**src/rtl/render_pkg.sv**
```systemverilog
// render_pkg: shared state type, screen defaults and clip helper for the particle render path
package render_pkg;
   typedef enum logic [2:0] {IDLE, CLEAR, ISSUE, DRAIN, DONE} render_state_t;
   localparam int DEF_SCREEN_W = 320;
   localparam int DEF_SCREEN_H = 180;
   localparam logic [7:0] DEF_BG = 8'h00;
   localparam logic [7:0] DEF_FG = 8'hFF;
   function automatic logic in_range(input logic [31:0] v, input int lim);
      return $signed(v) >= 0 && $signed(v) < lim;
   endfunction
endpackage

```
**src/rtl/result_fifo.sv**
```systemverilog
// result_fifo: synchronous FIFO with occupancy count; push and pop may coincide when full or empty
module result_fifo #(
   parameter int DEPTH = 8,
   parameter int WIDTH = 64
) (
   input  logic                   clk_in,
   input  logic                   rst,
   input  logic                   push,
   input  logic                   pop,
   input  logic [WIDTH-1:0]       din,
   output logic [WIDTH-1:0]       dout,
   output logic [$clog2(DEPTH):0] count
);
   localparam int AW = $clog2(DEPTH);
   localparam int CW = AW + 1;
   logic [WIDTH-1:0] mem [DEPTH];
   logic [AW-1:0] wp, rp;
   logic do_push, do_pop;
   assign do_pop = pop && count != '0;
   assign do_push = push && (count != CW'(DEPTH) || do_pop);
   assign dout = mem[rp];
   always_ff @(posedge clk_in or posedge rst)
      if (rst) begin
         wp <= '0;
         rp <= '0;
         count <= '0;
      end else begin
         if (do_push) wp <= wp + AW'(1);
         if (do_pop) rp <= rp + AW'(1);
         count <= count + CW'(do_push) - CW'(do_pop);
      end
   always_ff @(posedge clk_in)
      if (do_push) mem[wp] <= din;
endmodule

```
**src/rtl/particle_render_scheduler.sv**
```systemverilog
// particle_render_scheduler: clears the framebuffer, streams particles through the screen
// transform and plots every on-screen result as a foreground pixel.
module particle_render_scheduler
   import render_pkg::*;
#(
   parameter int NUM_PARTICLES = 64,
   parameter int PADDR_WIDTH = $clog2(NUM_PARTICLES),
   parameter int RD_LATENCY = 2,
   parameter int SCREEN_W = DEF_SCREEN_W,
   parameter int SCREEN_H = DEF_SCREEN_H,
   parameter int FB_ADDR_WIDTH = 16,
   parameter int PIXEL_WIDTH = 8,
   parameter logic [PIXEL_WIDTH-1:0] BG_COLOR = PIXEL_WIDTH'(DEF_BG),
   parameter logic [PIXEL_WIDTH-1:0] FG_COLOR = PIXEL_WIDTH'(DEF_FG),
   parameter int FIFO_DEPTH = 8
) (
   input  logic                     clk_in,
   input  logic                     rst,
   input  logic                     start,
   output logic                     busy,
   output logic                     frame_done,
   output logic [15:0]              dropped_count,
   output logic [PADDR_WIDTH-1:0]   pmem_addr,
   output logic                     pmem_rd_en,
   input  logic [31:0]              pmem_data,
   output logic [31:0]              xf_f,
   output logic                     xf_valid_in,
   input  logic [63:0]              xf_result,
   input  logic                     xf_valid_out,
   output logic [FB_ADDR_WIDTH-1:0] fb_addr,
   output logic [PIXEL_WIDTH-1:0]   fb_data,
   output logic                     fb_we,
   input  logic                     fb_ready
);
   localparam int CW = $clog2(FIFO_DEPTH) + 1;
   localparam logic [FB_ADDR_WIDTH-1:0] LAST_PIX = FB_ADDR_WIDTH'(SCREEN_W * SCREEN_H - 1);
   localparam logic [PADDR_WIDTH-1:0] LAST_IDX = PADDR_WIDTH'(NUM_PARTICLES - 1);

   render_state_t state, state_nxt;
   logic [FB_ADDR_WIDTH-1:0] clr_addr, pix;
   logic [PADDR_WIDTH-1:0] idx;
   logic [CW-1:0] inflight, fifo_count;
   logic [RD_LATENCY-1:0] rd_vld;
   logic [63:0] head, stg;
   logic stg_vld, active, accept, issue, pop, hit, stg_free, clr_xfer;

   // Credits cover both reads still in the transform and results parked in the FIFO,
   // so a non-stallable result always has a slot.
   assign active = state == ISSUE || state == DRAIN;
   assign accept = active && xf_valid_out;
   assign issue = state == ISSUE && 32'(inflight) + 32'(fifo_count) < 32'(FIFO_DEPTH);
   assign hit = stg_vld && in_range(stg[63:32], SCREEN_W) && in_range(stg[31:0], SCREEN_H);
   assign stg_free = !hit || fb_ready;
   assign pop = active && fifo_count != '0 && stg_free;
   assign pix = FB_ADDR_WIDTH'(stg[31:0] * 32'(SCREEN_W) + stg[63:32]);
   assign clr_xfer = state == CLEAR && fb_ready;

   assign pmem_rd_en = issue;
   assign pmem_addr = issue ? idx : '0;
   assign xf_valid_in = rd_vld[RD_LATENCY-1];
   assign xf_f = xf_valid_in ? pmem_data : '0;
   assign busy = state == CLEAR || active;
   assign frame_done = state == DONE;
   assign fb_we = state == CLEAR || hit;
   assign fb_addr = state == CLEAR ? clr_addr : hit ? pix : '0;
   assign fb_data = state == CLEAR ? BG_COLOR : hit ? FG_COLOR : '0;

   result_fifo #(.DEPTH(FIFO_DEPTH), .WIDTH(64)) u_fifo (
      .clk_in(clk_in),
      .rst(rst),
      .push(accept),
      .pop(pop),
      .din(xf_result),
      .dout(head),
      .count(fifo_count)
   );

   always_comb begin
      state_nxt = state;
      case (state)
         IDLE:    if (start) state_nxt = CLEAR;
         CLEAR:   if (clr_xfer && clr_addr == LAST_PIX) state_nxt = ISSUE;
         ISSUE:   if (issue && idx == LAST_IDX) state_nxt = DRAIN;
         DRAIN:   if (inflight == '0 && fifo_count == '0 && !stg_vld) state_nxt = DONE;
         default: state_nxt = IDLE;
      endcase
   end

   always_ff @(posedge clk_in or posedge rst)
      if (rst) begin
         state <= IDLE;
         clr_addr <= '0;
         idx <= '0;
         inflight <= '0;
         rd_vld <= '0;
         stg <= '0;
         stg_vld <= 1'b0;
         dropped_count <= '0;
      end else begin
         state <= state_nxt;
         rd_vld <= RD_LATENCY'({rd_vld, issue});
         inflight <= inflight + CW'(issue) - CW'(accept);
         if (clr_xfer) clr_addr <= clr_addr + FB_ADDR_WIDTH'(1);
         if (issue) idx <= idx + PADDR_WIDTH'(1);
         if (pop) stg <= head;
         if (stg_free) stg_vld <= pop;
         if (stg_vld && !hit && dropped_count != '1) dropped_count <= dropped_count + 16'd1;
         if (state == IDLE && start) begin
            clr_addr <= '0;
            idx <= '0;
            dropped_count <= '0;
         end
      end
endmodule

```
**config.mk**
```make
export PLATFORM = ihp-sg13g2
export DESIGN_NAME = particle_render_scheduler
export DESIGN_NICKNAME = d
export VERILOG_FILES = /design/src/rtl/render_pkg.sv /design/src/rtl/result_fifo.sv /design/src/rtl/particle_render_scheduler.sv
export SDC_FILE = /design/constraint.sdc
export NUM_CORES = 1
export LEC_CHECK = 0
export BUFFER_PORTS_ARGS = -buffer_cell sg13g2_buf_2
export CAP_MARGIN = 25
export CORE_ASPECT_RATIO = 1.4
export CORE_MARGIN = 20
export CORE_UTILIZATION = 55
export DETAILED_ROUTE_END_ITERATION = 16
export GPL_ROUTABILITY_DRIVEN = 0
export GPL_TIMING_DRIVEN = 0
export PLACE_DENSITY = 0.76
export SLEW_MARGIN = 20
export SYNTH_ARGS = -nofsm -noshare
export SYNTH_HDL_FRONTEND = slang
export SYNTH_SLANG_ARGS = --single-unit
```
**constraint.sdc**
```tcl
create_clock -name clk_in -period 7 [get_ports clk_in]
set_clock_uncertainty 0.05 [all_clocks]
set_input_delay 0.35 -clock clk_in [delete_from_list [all_inputs] [get_ports clk_in]]
set_output_delay 0.35 -clock clk_in [all_outputs]
set_load 0.05 [all_outputs]
```
### After elaboration in Yosys (flattened, before gate mapping)

Memory sizes are Yosys's and may differ from the RTL's. A register that Yosys moved wholly into a read port is not among the register bits.
Index checks and enable logic that the tools add are counted.
Widths: inputs -> output; s select.

* word-level logic and storage cells: 92
* flip-flop bits (word level): 58
* bits in writable memories: 512
* memories: 1

* multiply operators: 1
* magnitude comparators: 5
* add/sub/neg operators: 11
* equality and inequality tests: 12
* mux-type cells: 19
* reductions and logical operators: 33

Memory list
* u_fifo.mem: words 8, width 64, read ports 1, clocked after memory_dff 1, wr ports 1, RTL line result_fifo.sv:16 `logic [WIDTH-1:0] mem [DEPTH];`

Operators by type and width (number)
* $mux 16: 6
* $ge 32x1->1 const B: 2
* $add 16x1->16 const B: 2
* $lt 32x10->1 const B: 1
* $lt 32x9->1 const B: 1
* $mul 32x3->10 const B: 1
* $mux 32: 1
* $logic_and 1x1->1: 18
* $mux 6: 3
* $add 16x16->16: 1
* $eq 16x16->1 const B: 1
* $mux 8: 2
* $ne 16x16->1 const B: 1
* $mux 3: 4
* $pmux 3 s4: 1
* $add 4x1->4: 2
* $logic_not 4->1: 2
* $sub 4x1->4: 2
* $add 3x1->3 const B: 2
* $add 6x1->6 const B: 1
* $eq 3x2->1 const B: 2
* $eq 6x6->1 const B: 1
* $ne 2x1->1 const B: 3
* $reduce_bool 2->1: 3
* 12 further kinds: 18

### Longest topological paths before layout

Gate-level depths: netlist (run 1).

* depth after elaboration: 12
* depth in mapped cells: 14

### By module

A second synthesis (run 1) with hierarchy kept.

* cells, all modules: 2151
* area total of the unflattened synthesis: 56442.1 µm²

Modules (own cells, without submodules)
* result_fifo: area an instance 44543.5 µm², times used 1, cells an instance 1454
* particle_render_scheduler: area an instance 11898.6 µm², times used 1, cells an instance 697

### Worst setup path after synthesis (run 1)

Ideal clock, no wire load.

* path type: register to output
* from: register stg[1] (read register of u_fifo.mem)
* to: output fb_addr[13]
* cell stages (with the launch flop): 12
* path buffers: 2
* slack: 4940 ps
* data arrival time: 1660 ps
* required time: 6600 ps
* path through: dfrbpq_1 -> buf_16 -> xor2_1 -> xnor2_1 -> nor4_2 -> or3_2 -> buf_4 -> a221oi_1 -> o21ai_1 -> nand2_1 -> xnor2_1 -> o21ai_1

* word-level cells in the longest chain between the ends: 5
* elaborated cells between the ends (all ways): 8
* those cells by class: add/sub (1); mul (1); order compare (2); mux (2); reduce/logical (2)

RTL lines
* from (decl): RTL line particle_render_scheduler.sv:44 `logic [63:0] head, stg;`
* branches (longest 3 deep; another with $mul 32x3->10)
* $mux 16 (*) (2 in series): RTL line particle_render_scheduler.sv:65 `assign fb_addr = state == CLEAR ? clr_addr : hit ? pix : '0;`
* to (decl): RTL line particle_render_scheduler.sv:30 `output logic [FB_ADDR_WIDTH-1:0] fb_addr,`

Every way passes the cells marked *.

### Final worst setup path (run 1)

* from: register stg[39] (read register of u_fifo.mem)
* to: memory u_fifo.mem[1][58]

* word-level cells in the longest chain between the ends: 12
* elaborated cells between the ends (all ways): 13
* those cells by class: order compare (2); mux (2); reduce/logical (9)

RTL lines
* $ge 32x1->1 / $lt 32x10->1 (equally long branches): RTL line render_pkg.sv:9 `return $signed(v) >= 0 && $signed(v) < lim;`
* $logic_and 1x1->1 (*): RTL line render_pkg.sv:9
* $logic_and 1x1->1 (*) (2 in series): RTL line particle_render_scheduler.sv:52 `assign hit = stg_vld && in_range(stg[63:32], SCREEN_W) && in_range(stg[31:0], SCREEN_H);`
* $logic_not 1->1 (*): RTL line particle_render_scheduler.sv:53 `assign stg_free = !hit || fb_ready;`
* $logic_or 1x1->1 (*): RTL line particle_render_scheduler.sv:53
* $logic_and 1x1->1 (*): RTL line particle_render_scheduler.sv:54 `assign pop = active && fifo_count != '0 && stg_free;`
* $logic_and 1x1->1 (*): RTL line result_fifo.sv:19 `assign do_pop = pop && count != '0;`
* $logic_or 1x1->1 (*): RTL line result_fifo.sv:20 `assign do_push = push && (count != CW'(DEPTH) || do_pop);`
* $logic_and 1x1->1 (*): RTL line result_fifo.sv:20
* $mux 1 (*): RTL line result_fifo.sv:33 `if (do_push) mem[wp] <= din;`
* $mux 1 (not written as such) (*): RTL line result_fifo.sv:33
* to (decl): RTL line result_fifo.sv:16

Mark *: on every way between the ends. The rest lies on a longest branch, timed or not.

==> impl_results.md, run 1 <==
* Sequential share of the synthesized area at 55.8%
* Final hold viol count at 0
* Share of power burned in registers at 49.6%
* IO Port Bufs at 118
* Num CTS Buffers at 97
* Final setup fails at 0
* Die X-Extent at 309 um
* Failing checks: max-fanout violations
* Commonest non-fill, non-tap cell in the layout: dfrbpq_1
* Share of cells above drive strength 1 at 11.2%
* Finished Layout Cells at between 3000 and 4000
* Io pins at between 150 and 200
* Worst-path maximum fanout at 8
* Largest net degree at the start of global routing at 17
* Power Dens Cells at approximately 240 nW/um^2
* Startpoint types: register
* Switch share at between 20% and 30%
* DR WL Metal4 at 2.96 mm
* Final #Nets at roughly 3200
* Crit path DAT at 3.21 ns
* Gr ovfl total at 0
* Die area at 129000 um^2
* Clk sink count at 634
* DR pass1 iterations at 5
* Worst Path Required at 7.15 ns
* Initial core utilization at between 50% and 60%
* Ys Warns at 1
* Pins over their fanout limit at 1
* First-pass GRT wire length at 163 mm
* Tightest Pin Transition at 0.595 ns
* Crit path kind: register to register
* Final period utilization at 43.7%
* Leak at 2620 nW
* Tot GR Track Use at 11.0%
* Maximum vdd ir drop at 4.11 mV
* Max Cap Viol at 0
* Origin of the critical flop-to-flop path: stg[39]
* Min-Delay Path Class: register to register
* Placement row count at ~100
* Slew Limit Fails at 0
* Vias in the first global route at 20500
* Synthesized area at 55600 um^2
* Post-synth cell types at 42
* Iter 0 DRT Violations at ~1200
* Setup crit end kind: register
* FMAX at 327 MHz
* RSZ-0062 raised after global routing: false
* Via count of the routed design at 19700
* Cell-internal power at about 12 mW
* Initial antenna violation count at 0
* DRT Metal2 WL at a little over 60 mm
* ANT cells at 0
* Tapcell count at 0
* Status: finished, violations left
* Setup TNS at 0 ns
* Hold Path Origin: rd_vld[0]
* Average cell area after synthesis at 24.5 um^2
* H-tree depth at 4
* Worst-Skew Late Latency at 0.33 ns
* Metal3 wire length at 45.0 mm
* Height of the die at 416 um
* Vias per cell at ~6.3
* Final min period at 3.06 ns
* Post-CTS Setup Inserts at 0
* # fillers at ~4300
* CTS Root Cell: buf_16
* Clock tree buffer depth at 3
* Placed Cells at 3044
* Core ar. at 99400 um^2
* Post-DP HPWL at 84.5 mm
* Clock power frac at 19.2%
* CTS tree: done
* CTS clk-pin slew, worst paths at 0.02 ns
* Syn-to-layout area delta at 18.5%
* Yosys reg bits at between 600 and 700
* Switch Pwr at 3.92 mW
* Most frequent cells in the layout: dfrbpq_1 (634), mux2_1 (522), tiehi (512)
* Hold buffers post-CTS at 0
* Final antenna-violating net count at 0
* CTS-repair resized insts at 0
* Mapped Cells at 2268
* # DRC at 0
* Drt total wl at 110 mm
* Worst relative slew slack at 76.3%
* WL/cell at 34.9 um
* Critical path origin: stg[39]
* Combinational fraction of design power at 31.2%
[cells in the mapped netlist]
| master | number | area share (%) |
|---|---|---|
| o21ai_1 | 89 | 1.5 |
| a21oi_1 | 88 | 1.4 |
| nand3b_1 | 2 | 0.046 |
| nand2_2 | 1 | 0.020 |
| or3_1 | 6 | 0.14 |
| a21o_1 | 10 | 0.23 |
| nor2b_1 | 59 | 0.96 |
| nor3_2 | 2 | 0.059 |
| a221oi_1 | 8 | 0.21 |
| inv_2 | 4 | 0.052 |
| nor2_1 | 71 | 0.93 |
| nand2_1 | 102 | 1.3 |
| mux2_1 | 522 | 17 |
| mux2_2 | 2 | 0.072 |
| buf_1 | 154 | 2.0 |
| buf_16 | 5 | 0.41 |
| nand4_1 | 13 | 0.25 |
| buf_8 | 63 | 2.7 |
| nor4_2 | 4 | 0.16 |
| or2_2 | 2 | 0.039 |
| nand3_1 | 16 | 0.26 |
| dfrbpq_1 | 634 | 56 |
| buf_2 | 26 | 0.42 |
| or4_1 | 3 | 0.078 |
| and4_1 | 6 | 0.16 |
| tiehi | 1 | 0.013 |
| or3_2 | 1 | 0.026 |
| nor3_1 | 24 | 0.39 |
| nor2_2 | 4 | 0.078 |
| xnor2_1 | 53 | 1.4 |
| mux4_1 | 128 | 8.8 |
| buf_4 | 19 | 0.50 |
| nand2b_1 | 9 | 0.15 |
| a22oi_1 | 4 | 0.078 |
| inv_1 | 27 | 0.26 |
| xor2_1 | 23 | 0.60 |
| and2_1 | 50 | 0.82 |
| and4_2 | 1 | 0.029 |
| and3_1 | 12 | 0.27 |
| a21o_2 | 2 | 0.052 |
| nor4_1 | 11 | 0.22 |
| or2_1 | 7 | 0.11 |
[power by group through the flow]
| stage | logic (mW) | registers [mW] | clock network, mW |
|---|---|---|---|
| after floorplan | 3.76 | 7.87 | 0 |
| after global placement | 4.74 | 7.94 | 0 |
| after detailed placement | 4.99 | 8.03 | 0 |
| after CTS | 5.03 | 7.99 | 3.11 |
| after global routing | 5.39 | 8.11 | 3.23 |
| final | 5.03 | 7.99 | 3.10 |
[stage by stage]
stage / area, um^2 / setup WS (ns) / total power, mW / hold slack, ns / util [%]
after floorplan: 59300 / 4.30 / 11.6 / 0.134 / -
after global placement: 60400 / 3.43 / 12.7 / 0.135 / 60.8
after detailed placement: 61500 / 3.99 / 13.0 / 0.142 / 61.8
after CTS: 65900 / 3.95 / 16.1 / 0.149 / 66.3
after global routing: 65900 / 3.82 / 16.7 / 0.156 / 66.3
final: 65900 / 3.94 / 16.1 / 0.145 / 66.3
[cell type report]
| class | instances | area, um^2 | share of cell area [%] |
|---|---|---|---|
| Inverter | 31 | 176 | 0.267 |
| Clock buffer | 98 | 4450 | 6.74 |
| Timing Repair Buffer | 268 | 2160 | 3.27 |
| Tie cell | 512 | 3720 | 5.64 |
| Sequential cell | 634 | 31100 | 47.1 |
| Buffer | 267 | 3340 | 5.07 |
| Multi-Input combinational cell | 1335 | 21000 | 31.9 |
[kinds of logic (layout without fill, tap and decap cells)]
group           Yosys count  in the layout  share of synthesized area [%]
compound gates          201            201                           3.45
xor+xnor                 76             76                           1.98
buf+inv                 298            664                           6.33
flops                   634            634                           55.8
mux                     652            652                           25.9
other cells               1            512                         0.0130
simple gates            406            406                           6.52
[layer usage]
layer   vias to the layer above  global-route usage [%]  part of all wire, %
Metal1                     9902                       -                    -
Metal2                     9380                    29.0                   56
Metal3                      389                    16.1                   41
Metal4                        4                  0.0856                  2.7
Metal5                        -                       0                0.032
[worst max-delay path: stages (launching register included)]
cell	delay [ns]
dfrbpq_1	0.18
buf_8	0.08
buf_1	0.13
o21ai_1	0.22
and3_1	0.17
buf_2	0.10
and4_1	0.18
and4_1	0.18
a21oi_1	0.07
buf_4	0.10
nand2_1	0.06
nor2_1	0.07
nand2_1	0.06
buf_4	0.13
buf_1	0.40
buf_8	0.19
buf_1	0.31
mux2_1	0.24
[registers in the layout (all words and copies together) (netlist names)]
register / count
idx: 6
u_fifo.wp: 3
clr_addr: 16
rd_vld: 2
u_fifo.count: 4
stg_vld: 1
u_fifo.rp: 3
state: 3
stg: 64
u_fifo.mem: 512
dropped_count: 16
inflight: 4
[final timing paths]
path,end,cells past startpoint,slack (ns)
setup / recovery,u_fifo.mem[1][58],17,3.94
hold / removal,rd_vld[1],0,0.15
setup reg to reg,u_fifo.mem[1][58],17,3.94
hold reg to reg,rd_vld[1],0,0.15
max in group asynchronous,stg[57],7,5.43
min in group asynchronous,stg[42],4,0.62
Note: power is estimated with default switching activity, not from simulation.
==> inputs of run 2 (changes only) <==
Settings changed: CORE_UTILIZATION 55 to 54, PLACE_DENSITY 0.76 to 0.78.
Clock period 7 ns to 2.7 ns, I/O delays scaled along.
==> run 2 against run 1 <==
The run still ends with max-fanout violations unresolved; sequential share of layout area is 0.33 points lower; critical path depth is 4 lower; wire length shrank 0.14%; core utilization shrank 0.80 points; setup slack got worse by 3.8 ns; clock-buffer cell count unchanged; critical path type is now register to primary output; largest cell class unchanged.
==> impl_results.md, run 2 (same netlist as run 1, synthesis figures left out) <==
* Status: finished, violations left
* Failing checks: max-fanout violations
* Worst-Skew Late Latency at 0.34 ns (about the same)
* Combinational fraction of design power at 31.3% (about the same)
* Commonest non-fill, non-tap cell in the layout: dfrbpq_1
* Crit-path cells: buf_16 -> buf_16 -> buf_1 -> o21ai_1 -> o21ai_1 -> xnor2_1 -> inv_2 -> a221oi_1 -> o21ai_1 -> a21o_2 -> a221oi_1 -> or3_1 -> buf_8
* Final #Nets at 3266 (+0.59%)
* DR pass1 iterations at 5 (unchanged)
* Slew Limit Fails at 0 (unchanged)
* Tapcell count at 0 (unchanged)
* Leak at 2730 nW (+4.0%)
* Total power at 41.9 mW (+160%)
* Switch Pwr at 10.2 mW (+160%)
* Vias in the first global route at 20700 (+1.0%)
* Placed Cells at 3044 (unchanged)
* Share of cells above drive strength 1 at 13.0% (+1.8 points)
* R2R depth at 17 (unchanged)
* Worst-path maximum fanout at 8 (unchanged)
* H-tree depth at 4 (unchanged)
* Max Cap Viol at 0 (unchanged)
* Top Family by Delay on Critical Path: compound AO/OA/AOI/OAI gates
* Via count of the routed design at 19900 (+0.90%)
* Crit path max-delay cell type: xnor2_1
* Core ar. at 101000 um^2 (+1.9%)
* Worst Path Required at 2.52 ns (-4.63 ns)
* WL/cell at 34.6 um (-0.74%)
* FMAX at about 390 MHz
* # DRC at 0 (unchanged)
* Worst relative slew slack at 76.7% (+0.45 points)
* Die area at 131000 um^2 (+1.6%)
* Switch share at 24.4% (+0.056 points)
* Finished Layout Cells at 3164 (+0.60%)
* Clk sink count at 634 (unchanged)
* Placement row count at 99 (+1.0%)
* Maximum vdd ir drop at 12.8 mV (+210%)
* Most frequent cells in the layout: dfrbpq_1 (634), mux2_1 (522), tiehi (512)
* Share of power burned in registers at 49.5% (about the same)
* Largest registers: u_fifo.mem: 512 flops, stg: 64 flops
* Tightest Pin Transition at 0.584 ns (-0.0112 ns)
* Crit path DAT at 2.35 ns (-0.86 ns)
* IO Port Bufs at 118 (unchanged)
* Final period utilization at 94.1%
* First-pass GRT wire length at 163 mm (+0.25%)
* CTS tree: done
* Min-Delay Path Class: primary input to register
* Setup crit end kind: primary output
* Initial antenna violation count at 1 (+1)
* CTS Root Cell: buf_16
* DRT Metal2 WL at 61.5 mm (-0.25%)
* Clock power frac at 19.2% (about the same)
* Num CTS Buffers at 97 (unchanged)
* Biggest register: u_fifo.mem
* Critical Path Most Common Cell: o21ai_1
* Final hold viol count at 0 (unchanged)
* CTS clk-pin slew, worst paths at 0.02 ns (about the same)
* Die X-Extent at 311 um (+0.80%)
* Hold slack at 0.0502 ns (-0.0953 ns)
* Startpoint types: register
* Fin util at 65.5% (-0.80 points)
* Metal3 wire length at 44.5 mm (-1.2%)
* Syn-to-layout area delta at 19.4%
* Gr ovfl total at 0 (unchanged)
* Critical Path Max Stage Delay at 0.26 ns (-0.14 ns)
* Vias per cell at 6.27 (+0.29%)
* Setup TNS at 0 ns (unchanged)
* Iter 0 DRT Violations at 1073 (-6.8%)
* Height of the die at 420 um (+0.83%)
* Post-DP HPWL at 83.9 mm (-0.64%)
* Crit path kind: register to primary output
* DR WL Metal4 at 3.46 mm (+17%)
* Crit path depth at 13 (-4)
* Worst path bufs/invs at 5 (-3)
* Largest net degree at the start of global routing at 17 (unchanged)
* Final antenna-violating net count at 0 (unchanged)
* Tot GR Track Use at 10.7% (-0.25 points)
* ANT cells at 0 (unchanged)
* Initial core utilization at 54.9% (-1.1 points)
* Power Dens Cells at 631 nW/um^2 (+160%)
* Final setup fails at 0 (unchanged)
* Max FFs per register at 512 (unchanged)
* Final min period at 2.54 ns
* Cell-internal power at 31.7 mW (+160%)
* Pins over their fanout limit at 1 (unchanged)
* Io pins at 184 (unchanged)
* Hold depth at 2 (+2)
* Drt total wl at 109 mm (-0.14%)
* Clock tree buffer depth at 3 (unchanged)
==> run 2: cell count changes in the layout (fill, tap and decap cells not counted) <==
cell	previous run	this run
dlygate4sd3_1	0	17
a21oi_2	0	2
buf_1	304	251
buf_2	144	191
nor2b_2	0	1
nor2b_1	59	58
buf_8	63	64
buf_4	19	26
a21oi_1	88	86
==> run 2: timing repair <==
item	in CTS	in global routing
setup buffers	0	2
pin swaps	0	4
hold buffers	17	0
endpoints found under the setup margin	346	346
endpoints found under the hold margin	51	0
cloned	0	0
resized for setup	36	31
==> run 2: routing by layer <==
metal   GRT usage [%]  up-vias  share of wire (%)
Metal5              0        -              0.076
Metal4          0.190       12                3.2
Metal3           15.6      453                 41
Metal2           28.5     9449                 56
Metal1              -     9938                  -
==> run 2: through the flow <==
step	cell area [um^2]	worst slack, ns
3_5_place_dp	61500	-0.267
3_3_place_gp	60400	-0.658
5_1_grt	66400	-0.000666
2_1_floorplan	59300	0.218
4_1_cts	66300	0.00332
6_report	66400	0.160
==> run 2: final cells by class <==
| type | instances | area, um^2 |
|---|---|---|
| timing repair buffer | 287 | 2600 |
| fill | 4439 | 34900 |
| buffer | 267 | 3340 |
| tie | 512 | 3720 |
| clock buffer | 98 | 4450 |
| inverter | 31 | 176 |
| sequential | 634 | 31100 |
| multi-input combinational | 1335 | 21100 |
==> run 2: worst paths after layout <==
check                              from                 to  slack, ns
max                              stg[3]        fb_addr[15]       0.16
min                        xf_result[7]   u_fifo.mem[1][7]       0.05
max reg2reg                     stg[39]  u_fifo.mem[7][23]       0.16
min reg2reg                   rd_vld[0]          rd_vld[1]       0.14
max in group asynchronous           rst   dropped_count[0]       1.60
min in group asynchronous           rst             idx[2]       0.22
==> run 2: power by group through the flow <==
| stage | logic [mW] | clock network (mW) | registers [mW] |
|---|---|---|---|
| after global placement | 12.3 | 0 | 20.6 |
| final | 13.1 | 8.04 | 20.7 |
| after floorplan | 9.75 | 0 | 20.4 |
| after CTS | 13.0 | 8.05 | 20.7 |
| after detailed placement | 12.9 | 0 | 20.8 |
| after global routing | 14.0 | 8.37 | 21.0 |
==> run 2: worst reg2reg max path, stage by stage (launching register included) <==
cell and delay (ns):
dfrbpq_1 0.19, buf_8 0.08, buf_1 0.14, o21ai_1 0.18, and3_1 0.16, buf_2 0.10, and4_1 0.16, and4_1 0.18
a21oi_1 0.07, buf_4 0.11, and3_1 0.09, buf_2 0.08, nand2_1 0.06, buf_8 0.09, buf_4 0.17, buf_8 0.12
buf_2 0.18, mux2_1 0.21
==> inputs of run 3 (changes only) <==
Settings changed: CORE_MARGIN 20 to unset, CORE_UTILIZATION 54 to 55, PLACE_DENSITY 0.78 to 0.79, SYNTH_HIERARCHICAL set to 1.
==> run 3 against run 2 <==
The flow still finishes with violations (max-fanout violations); clock-buffer cell count is the same; sequential cell count is the same; clock power is essentially flat; via count shrank 1.4%; register-to-register slack lost 0.15 ns; maximum frequency shrank 5.6%; cell count shrank 1.8%; largest power group unchanged.
==> impl_results.md, run 3 <==
* CTS tree: done
* Combinational fraction of design power at 29.0% (-2.3 points)
* Largest registers: u_fifo/mem: 512 flops, stg: 64 flops
* Crit path kind: register to register
* Cell accounting for the most synthesized area: dfrbpq_1
* FMAX at 372 MHz (-5.6%)
* Synth top area cells: dfrbpq_1 (55%), mux2_1 (21%), mux4_1 (8.6%)
* Final antenna-violating net count at 0 (unchanged)
* Clk sink count at 634 (unchanged)
* Ys Warns at 4 (+3)
* Metal3 wire length at 44.9 mm (+0.86%)
* Worst-Skew Late Latency at 0.33 ns (about the same)
* Height of the die at 414 um (-1.4%)
* Tot GR Track Use at 11.0% (+0.23 points)
* Share of power burned in registers at 50.4% (+0.9 points)
* Initial antenna violation count at 0 (-1)
* Largest net degree at the start of global routing at 17 (unchanged)
* Vias in the first global route at 20300 (-2.1%)
* # fillers at 3969 (-11%)
* Clock power frac at 20.7% (+1.5 points)
* Sequential share of the synthesized area at 55.0% (-0.81 points)
* Final #Nets at 3210 (-1.7%)
* Initial core utilization at 55.8% (+0.91 points)
* DR WL Metal4 at 3.26 mm (-5.9%)
* Startpoint types: register
* Max Cap Viol at 0 (unchanged)
* Commonest cells in the netlist: mux2_1 (638), dfrbpq_1 (634), mux4_1 (128)
* DRT Metal2 WL at 64.0 mm (+4.1%)
* RSZ-0062 raised after global routing: true
* Share of the synthesized area in the top cell type at 55.0% (-0.81 points)
* Top-count cell post-synth: mux2_1
* First-pass GRT wire length at 161 mm (-1.6%)
* Final period utilization at 99.6% (+5.5 points)
* Drt total wl at 112 mm (+2.4%)
* # DRC at 0 (unchanged)
* Slew Limit Fails at 0 (unchanged)
* Pins over their fanout limit at 1 (unchanged)
* Gr ovfl total at 0 (unchanged)
* Final hold viol count at 0 (unchanged)
* Leak at 2620 nW (-4.0%)
* Cell-internal power at 30.0 mW (-5.2%)
* Post-DP HPWL at 81.1 mm (-3.4%)
* Register area at 31100 um^2 (about the same)
* Mapped Cells at 2151 (-5.2%)
* Tightest Pin Transition at 0.555 ns (-0.0284 ns)
* DR top layer: Metal5
* DR pass1 iterations at 4 (-1)
* Hold slack at 0.0513 ns (+0.00111 ns)
* Syn-to-layout area delta at 24.0%
* Num CTS Buffers at 97 (unchanged)
* Worst relative slew slack at 77.9% (+1.1 points)
* Switch share at 22.6% (-1.7 points)
* Cell Area, Placed at 62200 um^2 (+1.2%)
* Switch Pwr at 8.78 mW (-14%)
* Io pins at 184 (unchanged)
* Biggest register: u_fifo/mem
* Average cell area after synthesis at 26.2 um^2 (+7.0%)
* Setup crit end kind: register
* Via count of the routed design at 19600 (-1.4%)
* Vias per cell at 6.30 (+0.40%)
* Final min period at 2.69 ns (+0.150 ns)
* Min-Delay Path Class: primary input to register
* Dominant synthesized flop cell: dfrbpq_1
* ANT cells at 0 (unchanged)
* WL/cell at 36.1 um (+4.2%)
* Core ar. at 101000 um^2 (-0.18%)
* CTS clk-pin slew, worst paths at 0.02 ns (about the same)
* Most frequent cells in the layout: mux2_1 (638), dfrbpq_1 (633), tiehi (512)
* Crit path DAT at 2.84 ns (+0.49 ns)
* Iter 0 DRT Violations at 1199 (+12%)
* Share of cells above drive strength 1 at 14.8% (+1.8 points)
* Worst-path maximum fanout at 8 (unchanged)
* Clock tree buffer depth at 3 (unchanged)
* Die area at 127000 um^2 (-3.1%)
* CTS Root Cell: buf_16
* IO Port Bufs at 118 (unchanged)
* Yosys reg bits at 634 (unchanged)
* Synthesized area at 56400 um^2 (+1.5%)
* Status: finished, violations left
* Die X-Extent at 306 um (-1.8%)
* Failing checks: max-fanout violations
* Placement row count at 99 (unchanged)
* Max FFs per register at 512 (unchanged)
* Area of the multi-input gates at 21500 um^2 (+2.1%)
* Commonest non-fill, non-tap cell in the layout: mux2_1
* Tapcell count at 0 (unchanged)
* Final setup fails at 0 (unchanged)
* Post-route cell area at 70000 um^2 (+5.4%)
* Post-synth cell types at 45 (+7.1%)
* Maximum vdd ir drop at 15.1 mV (+18%)
* Power Dens Cells at 555 nW/um^2 (-12%)
* H-tree depth at 4 (unchanged)
* Worst Path Required at 2.85 ns (+0.33 ns)
[run 3: per-stage QoR]
stage	total power, mW	std cells	worst slack [ns]	TNS, ns	util (%)
3_3_place_gp	29.5	2780	-0.374	-40.58	60.5
2_1_floorplan	27.4	2662	0.385	0	-
5_1_grt	40.1	3108	-0.131	-16.05	69.2
4_1_cts	38.4	3053	-0.0104	-0.0104	67.1
6_report	38.8	3108	0.0106	0	69.2
3_5_place_dp	30.3	2919	-1.35	-467.38	61.5
[run 3: timing repair]
action	CTS	global route
setup buffers	22	57
hold buffers	19	0
setup endpoints to repair	512	431
resized for setup	146	123
hold endpoints to repair	64	0
pin swaps	9	11
[run 3: routing by layer]
layer	GRT usage (%)	up-vias
Metal1	-	9790
Metal2	28.9	9351
Metal4	0.337	2
Metal3	15.9	435
Metal5	0.0136	-
[run 3: power groups by stage]
stage | combinational [mW] | clock (mW) | sequential, mW
2_1_floorplan | 8.36 | 0 | 19.0
5_1_grt | 11.9 | 8.38 | 19.8
3_3_place_gp | 10.1 | 0 | 19.4
4_1_cts | 10.9 | 8.04 | 19.5
6_report | 11.2 | 8.03 | 19.5
3_5_place_dp | 10.7 | 0 | 19.6
[run 3: path summary, 6_finish.rpt]
| path | depth (start not counted) | from | slack, ns | to |
|---|---|---|---|---|
| worst max-delay path | 22 | stg[29] | 0.01 | u_fifo/mem[6][49] |
| worst min-delay path | 2 | xf_result[60] | 0.05 | u_fifo/mem[7][60] |
| worst max register to register | 22 | stg[29] | 0.01 | u_fifo/mem[6][49] |
| worst min register to register | 0 | rd_vld[0] | 0.14 | rd_vld[1] |
| max in group asynchronous | 7 | rst | 1.27 | stg[51] |
| min in group asynchronous | 3 | rst | 0.45 | u_fifo/wp[0] |
[run 3: cells by family after synthesis]
group | after synthesis | synth area share, %
simple gates | 333 | 5.47
other cells | 1 | 0.0129
xor+xnor | 73 | 1.88
mux | 767 | 29.2
compound gates | 86 | 1.51
buf+inv | 257 | 6.92
flops | 634 | 55.0
[run 3: cell type report]
class | instances | area share, %
Sequential cell | 634 | 44.4
Multi-Input combinational cell | 1259 | 30.7
Timing Repair Buffer | 351 | 7.35
Clock buffer | 98 | 6.35
Buffer | 227 | 5.67
Tie cell | 512 | 5.31
Inverter | 27 | 0.233
[run 3: critical path, cell delays in order, from the launching register on]
cell      delay (ns)
dfrbpq_1        0.18
nor4_2          0.21
buf_1           0.12
nand4_1         0.11
nor2_2          0.10
nand4_1         0.19
buf_4           0.15
buf_16          0.08
o21ai_1         0.13
buf_8           0.13
inv_8           0.03
buf_16          0.07
nor2_2          0.05
and3_2          0.17
buf_16          0.09
buf_16          0.07
or4_2           0.11
buf_16          0.08
buf_16          0.08
buf_16          0.08
buf_16          0.06
buf_16          0.07
mux2_1          0.16
